$ cat config.mk
export PLATFORM = ihp-sg13g2
export DESIGN_NAME = hazard_scoreboard
export DESIGN_NICKNAME = d
export VERILOG_FILES = /design/src/rtl/hazard_pkg.sv /design/src/rtl/sb_counter.sv /design/src/rtl/hazard_scoreboard.sv
export SDC_FILE = /design/constraint.sdc
export NUM_CORES = 1
export LEC_CHECK = 0
export ABC_AREA = 1
export BUFFER_PORTS_ARGS = -buffer_cell sg13g2_buf_4
export CAP_MARGIN = 20
export CORE_MARGIN = 18
export CORE_UTILIZATION = 35
export CTS_CLUSTER_SIZE = 5
export DETAILED_ROUTE_END_ITERATION = 8
export PLACE_DENSITY = 0.54
export SYNTH_ARGS = -nofsm -noshare
export SYNTH_HDL_FRONTEND = slang
export SYNTH_SLANG_ARGS = --single-unit
$ cat constraint.sdc
create_clock -name clk -period 1.81 [get_ports clk]
set_input_delay 0.362 -clock clk [delete_from_list [all_inputs] [get_ports clk]]
set_output_delay 0.362 -clock clk [all_outputs]
set_load 0.01 [all_outputs]
$ cat src/rtl/hazard_pkg.sv
// Shared hazard-control definitions: producer latency type and the
// per-class latencies that decode assigns to id_lat.
package hazard_pkg;

    localparam int LAT_W_DFLT = 3;

    typedef logic [LAT_W_DFLT-1:0] lat_t;

    // Stall cycles a back-to-back consumer needs behind each producer class
    localparam lat_t LAT_ALU  = 3'd0;
    localparam lat_t LAT_LOAD = 3'd1;
    localparam lat_t LAT_MUL  = 3'd4;

endpackage

$ cat src/rtl/sb_counter.sv
// One scoreboard entry: countdown of cycles until its register's value is
// available. Load has priority over the decrement.
module sb_counter
    import hazard_pkg::*;
#(
    parameter int LAT_W = LAT_W_DFLT
) (
    input  logic             clk,
    input  logic             rst,
    input  logic             load,
    input  logic [LAT_W-1:0] load_val,
    output logic [LAT_W-1:0] cnt,
    output logic             busy
);

    // Reload on issue, otherwise count down to zero and hold
    always_ff @(posedge clk) begin
        if (rst)
            cnt <= '0;
        else if (load)
            cnt <= load_val;
        else if (cnt != '0)
            cnt <= cnt - LAT_W'(1);
    end

    assign busy = (cnt != '0);

endmodule

$ cat src/rtl/hazard_scoreboard.sv
// Countdown-scoreboard hazard detector and stall controller between ID and EX.
// Optional statistics counters are enabled with HAZARD_STATS_EN.
module hazard_scoreboard
    import hazard_pkg::*;
#(
    parameter int NREG   = 32,
    parameter int REG_AW = 5,
    parameter int LAT_W  = LAT_W_DFLT
) (
    input  logic              clk,
    input  logic              rst,
    input  logic              id_valid,
    input  logic [REG_AW-1:0] id_rs1,
    input  logic [REG_AW-1:0] id_rs2,
    input  logic              id_use_rs1,
    input  logic              id_use_rs2,
    input  logic [REG_AW-1:0] id_rd,
    input  logic              id_rd_we,
    input  logic [LAT_W-1:0]  id_lat,
    input  logic              flush,
    output logic              pc_write,
    output logic              ifid_write,
    output logic              bubble,
    output logic              issue,
`ifdef HAZARD_STATS_EN
    output logic [31:0]       stall_cycles,
    output logic [31:0]       issue_count,
`endif
    output logic [NREG-1:0]   busy_vec
);

    // Table covers the whole address space so out-of-range indices read 0
    localparam int NADDR = 2 ** REG_AW;

    logic [LAT_W-1:0] cnt_tab [NADDR];
    logic             raw, waw, stall, rec_en;

    assign cnt_tab[0] = '0;
    assign busy_vec[0] = 1'b0;

    // x0 is never recorded; rec_en is already gated by flush through issue
    assign rec_en = issue & id_rd_we & (id_rd != '0);

    genvar g;
    generate
        for (g = 1; g < NADDR; g++) begin : g_reg
            if (g < NREG) begin : g_cnt
                sb_counter #(.LAT_W(LAT_W)) u_cnt (
                    .clk      (clk),
                    .rst      (rst),
                    .load     (rec_en && (id_rd == REG_AW'(g))),
                    .load_val (id_lat),
                    .cnt      (cnt_tab[g]),
                    .busy     (busy_vec[g])
                );
            end else begin : g_none
                assign cnt_tab[g] = '0;
            end
        end
    endgenerate

    // Hazard detection and stall/issue decisions from registered counters
    always_comb begin
        raw = (id_use_rs1 && cnt_tab[id_rs1] != '0) ||
              (id_use_rs2 && cnt_tab[id_rs2] != '0);
        // A younger write must not complete before an older pending one
        waw = id_rd_we && (id_rd != '0) && (cnt_tab[id_rd] > id_lat);
        stall      = id_valid & ~flush & (raw | waw);
        issue      = id_valid & ~flush & ~stall;
        pc_write   = ~stall;
        ifid_write = ~stall;
        bubble     = stall | flush | ~id_valid;
    end

`ifdef HAZARD_STATS_EN
    // Free-running stall and issue counters, wrapping modulo 2**32
    always_ff @(posedge clk) begin
        if (rst) begin
            stall_cycles <= '0;
            issue_count  <= '0;
        end else begin
            if (stall) stall_cycles <= stall_cycles + 32'd1;
            if (issue) issue_count  <= issue_count + 32'd1;
        end
    end
`endif

endmodule

==> reports/metrics.csv, run 1 <==
metric,value,unit
grt_max_degree,17,
finalMaxSlewViolations,0,
syn_area_per_cell,11.80,um2
max-cap-violations,0,
nets,1755,
post-route-period-util,110.9,%
clk_latency,0.31,ns
grt_pass1_wl,62540,um
synthDistinctLibCells,29,
vias,9082,
finalNonFillerCells,1731,
dp.cells,1627,
netlist_area,14920,um2
cts_tree,built,
largest_reg_flops,93,
via_per_inst,5.247,
clockPowerShare,14.6,%
path_clk_slew,0.03,ns
h-tree-depth,4,
timing.final.hold_violations,0,
netSwitchingFraction,35.79,%
p_switching,4.942,mW
min_path_type,in2reg,
dieArea,58780,um2
gr-total-overflow,0,
syn_to_final_growth,43.21,%
worst_hold_slack,0.2128,ns
ir_worst_vdd,28.23,mV
synth_cells,1264,
violations,"max-fanout violations, negative setup slack",
drt_first_pass_iters,5,
ioPinCount,61,
status,"complete, but fails checks",
multi_input_area,9852,um2
powerDensity,646.4,nW/um2
coreArea,42030,um2
finalWorstSetupSlack,-0.1971,ns
drc,0,
reg_top3,g.g_cnt.u_cnt.cnt: 93 flops,
numCtsBuffers,17,
mostFrequentLayoutCell,buf_1,
p_seq_share,31.8,%
drv_fanout,1,
die-height,242.4,um
clock_skew,0.004147,ns
cp.required,2.00,ns
intPower,8.865,mW
track_usage,9.497,%
period_needed,2.007,ns
layout-drive-gt1-share,36.05,%
critical_path_arrival,2.20,ns
cts_sinks,93,
fin_area,21360,um2
synth.yosys.warnings,1,
synth_flop_cell,dfrbpq_1,
worst_pin_slew,0.2706,ns
ys_seq_elements,93,
drtAntennaViolNets,0,
register_area,4569,um2
nFillCells,2622,
die_w,242.4,um
num_antenna_cells,0,
rows,54,
top_register,g.g_cnt.u_cnt.cnt,
dp_hpwl,33540,um
layout_common_cells,"buf_1 (243), nor2_1 (211), nor2_2 (188)",
routed_wl,42660,um
max_freq,498.2,MHz
first_iter_violations,573,
clockBufferDepth,2,
worstSetupPathType,in2reg,
initial_core_util,35.49,%
cts_hold_buffers,0,
cp_max_fo,7,
setup_viol,99,
gp_congestion,0.5025,
setup_tns,-12.33,ns
yosysSeqAreaShare,30.54,%
placed_area,17980,um2
slew_headroom,89.21,%
port_buffers,59,
end_kind,register,
rsz0062_at_grt,yes,
p_comb_share,53.6,%
tap-cell-count,0,
root_buffer,buf_8,
wl_per_cell,24.64,um
antenna_found_initial,0,
cp-start-kind,primary input,
power_leakage,1419,nW
grt_pass1_vias,9071,
## cells in the mapped netlist, types with 2 or more instances
cell      instances  share of area (%)
nand3b_1          5               0.43
buf_1            54                2.6
inv_8             2               0.24
nand3_1          95                5.8
buf_4            11                1.1
buf_8             5               0.79
nor2b_2           3               0.26
a21oi_1          22                1.3
xor2_1           31                3.0
nand2b_2          9               0.88
nand2_2          68                5.0
buf_2             8               0.49
nor2_2           42                3.1
nor3_2           13                1.4
nor3_1           36                2.2
inv_1            70                2.6
nand2b_1          8               0.49
dfrbpq_1         93                 31
nor2_1          357                 17
xnor2_1          22                2.1
inv_2             6               0.29
nand2_1         175                8.5
buf_16            7                2.1
nor2b_1         103                6.3
o21ai_1          15               0.91
## power by group through the flow
stage / registers (mW) / logic [mW] / clock network (mW)
floorplan: 4.43 / 3.71 / 0
global placement: 4.38 / 6.34 / 0
detailed placement: 4.39 / 6.34 / 0
CTS: 4.37 / 6.81 / 2.06
global route: 4.46 / 8.19 / 2.14
finish: 4.39 / 7.40 / 2.02
## kinds of logic after synthesis
logic type | Yosys count | synth area share (%)
buffers and inverters | 164 | 10.27
xor gates and xnor gates | 53 | 5.158
and+or+nand+nor | 915 | 51.68
DFF | 93 | 30.54
other | 2 | 0.09731
AOI/OAI and AO/OA | 37 | 2.250
## final timing paths
| check | startpoint | endpoint | slack, ns | cells after the start |
|---|---|---|---|---|
| hold reg to reg | g_reg[21].g_cnt.u_cnt.cnt[1]$_SDFFE_PP0P_ | g_reg[21].g_cnt.u_cnt.cnt[2]$_SDFFE_PP0P_ | 0.42 | 4 |
| setup reg to reg | g_reg[28].g_cnt.u_cnt.cnt[0]$_SDFFE_PP0P_ | g_reg[12].g_cnt.u_cnt.cnt[2]$_SDFFE_PP0P_ | -0.16 | 23 |
| hold / removal | rst | g_reg[30].g_cnt.u_cnt.cnt[2]$_SDFFE_PP0P_ | 0.21 | 2 |
| setup / recovery | id_rd[1] | g_reg[12].g_cnt.u_cnt.cnt[2]$_SDFFE_PP0P_ | -0.20 | 27 |
## worst max-delay path, cell delays in order
cell and delay (ns):
buf_16 0.07, buf_16 0.08, buf_8 0.07, nand2_2 0.04, inv_4 0.06, nand2_1 0.05, nand2_2 0.07, nor2_2 0.06
nor2_2 0.04, nor2_2 0.09, nand2_2 0.06, nand2_2 0.03, nand2_2 0.04, nand2_2 0.03, nand2_1 0.04, nand3_1 0.07
buf_1 0.09, nand4_1 0.09, buf_2 0.12, buf_8 0.08, buf_16 0.08, buf_16 0.07, nor3_2 0.16, buf_1 0.12
nor2b_1 0.03, nor2_1 0.05, nor2_1 0.03
## layout make-up
type | count | share of cell area, %
Tie cell | 94 | 3.194
Clock inverter | 3 | 0.07645
Multi-Input combinational cell | 1005 | 46.12
Inverter | 79 | 2.276
Clock buffer | 17 | 3.508
Sequential cell | 93 | 21.39
Timing Repair Buffer | 440 | 23.44
## routing by layer
layer	wire (um)	track usage (%)	up-vias
Metal5	14	0	-
Metal4	2257	0.4473	6
Metal3	18100	15.19	279
Metal2	22280	23.22	4025
Metal1	-	-	4772
## stage by stage
| stage | utilization (%) | setup slack (ns) | total power, mW |
|---|---|---|---|
| 2_1_floorplan | - | -0.1500 | 8.137 |
| 3_3_place_gp | 42.79 | -0.6529 | 10.72 |
| 3_5_place_dp | 42.79 | -0.6391 | 10.72 |
| 4_1_cts | 47.96 | -0.2076 | 13.24 |
| 5_1_grt | 50.82 | -0.3256 | 14.79 |
| 6_report | 50.82 | -0.1971 | 13.81 |
## timing repair
action,in CTS,in global routing
endpoints found under the setup margin,97,98
pin swaps,68,132
setup buffers,66,30
resized for setup,128,226
Note: power is estimated with default switching activity, not from simulation.
==> run 2: changes to the inputs <==
--- a/config.mk
+++ b/config.mk
@@ -7,7 +7,8 @@
 export LEC_CHECK = 0
 export ABC_AREA = 1
 export BUFFER_PORTS_ARGS = -buffer_cell sg13g2_buf_4
-export CAP_MARGIN = 20
+export CAP_MARGIN = 30
+export CORE_ASPECT_RATIO = 1.25
 export CORE_MARGIN = 18
 export CORE_UTILIZATION = 35
 export CTS_CLUSTER_SIZE = 5
@@ -16,3 +17,4 @@
 export SYNTH_ARGS = -nofsm -noshare
 export SYNTH_HDL_FRONTEND = slang
 export SYNTH_SLANG_ARGS = --single-unit
+export TNS_END_PERCENT = 100
==> run 2 against run 1 <==
Compared with the run above:
- the run still ends with max-fanout violations, negative setup slack unresolved
- hold slack better by 0.014 ns
- first-iteration DRC count decreased by 5.6%
- maximum frequency down 4.8%
- via count down 1.7%
- non-clock buffer count down 40
- largest power group unchanged
- sequential share of layout area increased by 1.3 points
- die area rose by 0.16%
- core utilization shrank 2.8 points
- routed wire length is 4.9% lower
==> reports/metrics.csv, run 2 (synthesized netlist as in run 1, its figures left out) <==
metric,value,unit,change
status,"complete, but fails checks",,
violations,"max-fanout violations, negative setup slack",,
grt_max_degree,17,,unchanged
drc,0,,unchanged
critical_path_arrival,2.30,ns,+0.10 ns
coreArea,41800,um2,-0.54%
ir_worst_vdd,15.42,mV,-45%
ioPinCount,61,,unchanged
max-cap-violations,0,,unchanged
routed_wl,40550,um,-4.9%
setup_tns,-23.38,ns,-11.05 ns
period_needed,2.108,ns,+0.1008 ns
tap-cell-count,0,,unchanged
cp-start-kind,primary input,,
fin_area,20090,um2,-6.0%
timing.rr.end,g_reg[17].g_cnt.u_cnt.cnt[2]$_SDFFE_PP0P_,,
clockBufferDepth,2,,unchanged
root_buffer,buf_8,,
initial_core_util,35.68,%,+0.19 points
placed_area,18250,um2,+1.5%
reg2regPathDepth,20,,-13%
nets,1715,,-2.3%
reg2reg_from,g_reg[28].g_cnt.u_cnt.cnt[0]$_SDFFE_PP0P_,,
clk_latency,0.31,ns,about the same
gp_congestion,0.5033,,+0.16%
cp.required,2.00,ns,about the same
worst_pin_slew,0.3466,ns,+0.07605 ns
layout-drive-gt1-share,27.44,%,-8.6 points
drt_first_pass_iters,5,,unchanged
vias,8931,,-1.7%
die_w,220.6,um,-9.0%
worstSetupPathType,in2reg,,
first_iter_violations,541,,-5.6%
top_register,g.g_cnt.u_cnt.cnt,,
slew_headroom,86.18,%,-3.0 points
grt_pass1_wl,60800,um,-2.8%
port_buffers,59,,unchanged
clock_skew,0.006412,ns,+0.002264 ns
final_core_util,48.05,%,-2.8 points
track_usage,9.121,%,-0.38 points
timing.final.hold_violations,0,,unchanged
wl_per_cell,23.98,um,-2.7%
dp_worst_setup_slack,-0.6533,ns,-0.01415 ns
syn_to_final_growth,34.67,%,
rsz0062_at_grt,yes,,
end_kind,register,,
post-route-period-util,116.5,%,+5.6 points
drv_fanout,1,,unchanged
setup_viol,97,,-2.0%
dp_hpwl,32770,um,-2.3%
via_per_inst,5.281,,+0.66%
cts_sinks,93,,unchanged
gr-total-overflow,0,,unchanged
min_to,g_reg[30].g_cnt.u_cnt.cnt[2]$_SDFFE_PP0P_,,
grt_pass1_vias,8909,,-1.8%
crit_path_max_incr_delay,0.20,ns,+0.04 ns
layout_common_cells,"nor2_1 (284), buf_1 (231), nand2_1 (158)",,
dieArea,58870,um2,+0.16%
min_delay_path_depth,2,,unchanged
largest_reg_flops,93,,unchanged
power_leakage,1452,nW,+2.3%
num_antenna_cells,0,,unchanged
cp_max_fo,8,,+1
mostFrequentLayoutCell,nor2_1,,
antenna_found_initial,0,,unchanged
h-tree-depth,4,,unchanged
cts_tree,built,,
rows,60,,+11%
powerDensity,654.2,nW/um2,+1.2%
reg_top3,g.g_cnt.u_cnt.cnt: 93 flops,,
path_clk_slew,0.03,ns,about the same
hp-start,rst,,
regToRegSetupSlack,-0.23,ns,-0.07 ns
die-height,266.8,um,+10%
numCtsBuffers,17,,unchanged
drtAntennaViolNets,0,,unchanged
min_path_type,in2reg,,
finalWorstSetupSlack,-0.2978,ns,-0.1008 ns
max_freq,474.4,MHz,-4.8%
finalMaxSlewViolations,0,,unchanged
slowest_stage,nor3_1,,
==> run 2: cell types whose count changed in the layout (fill, tap and decap cells not counted), sizes merged <==
| cell | before | now |
|---|---|---|
| buf | 457 | 417 |
==> run 2: layout make-up <==
| class | instances | area [um2] |
|---|---|---|
| fillers | 2703 | 21720 |
| multi-input cells | 1005 | 9351 |
| inverters | 79 | 477.2 |
| clock inverters | 3 | 16.33 |
| flip-flops and latches | 93 | 4556 |
| tie cells | 94 | 682.2 |
| repair buffers | 400 | 4255 |
| clock buffers | 17 | 749.3 |
==> run 2: worst max-delay path by stage <==
stage               cells after the start      from                                         to  slack (ns)
floorplan                              24  id_rd[0]  g_reg[18].g_cnt.u_cnt.cnt[0]$_SDFFE_PP0P_       -0.15
global placement                       22  id_rd[0]  g_reg[24].g_cnt.u_cnt.cnt[0]$_SDFFE_PP0P_       -0.66
detailed placement                     23  id_rd[0]  g_reg[20].g_cnt.u_cnt.cnt[1]$_SDFFE_PP0P_       -0.65
CTS                                    20  id_rd[1]                                      issue       -0.29
global route                           26  id_rd[1]  g_reg[20].g_cnt.u_cnt.cnt[0]$_SDFFE_PP0P_       -0.45
finish                                 25  id_rd[1]  g_reg[22].g_cnt.u_cnt.cnt[1]$_SDFFE_PP0P_       -0.30
==> run 2: power by group <==
part	switching, mW	internal, mW
Clock	0.707	1.33
Combinational	3.49	3.25
Sequential	0.406	3.96
==> run 2: repair_timing <==
item | in CTS | in global routing
cloned | 0 | 0
setup buffers | 16 | 10
endpoints found under the hold margin | 0 | 0
hold buffers | 0 | 0
endpoints found under the setup margin | 97 | 97
pin swaps | 66 | 31
resized for setup | 90 | 70
==> run 2: critical path, delay by kind of cell <==
| family | cells | cell delay [ns] |
|---|---|---|
| buffers and inverters | 10 | 0.81 |
| AND/OR/NAND/NOR | 15 | 1.14 |
==> run 2: through the flow <==
| stage | instances | hold WS (ns) | power, mW |
|---|---|---|---|
| floorplan | 1356 | 0.3544 | 8.137 |
| global placement | 1645 | 0.3821 | 10.75 |
| detailed placement | 1645 | 0.3832 | 10.78 |
| CTS | 1681 | 0.1963 | 13.09 |
| global route | 1691 | 0.1861 | 14.06 |
| finish | 1691 | 0.2267 | 13.14 |
==> run 2: metal layers <==
metal   global-route usage, %  vias to the layer above  wire, um  share of wire [%]
Metal5                      0                        -         0                  0
Metal4                 0.6339                        0      2108                5.2
Metal3                  14.12                      276     17030                 42
Metal2                  22.58                     3952     21410                 53
Metal1                      -                     4703         -                  -
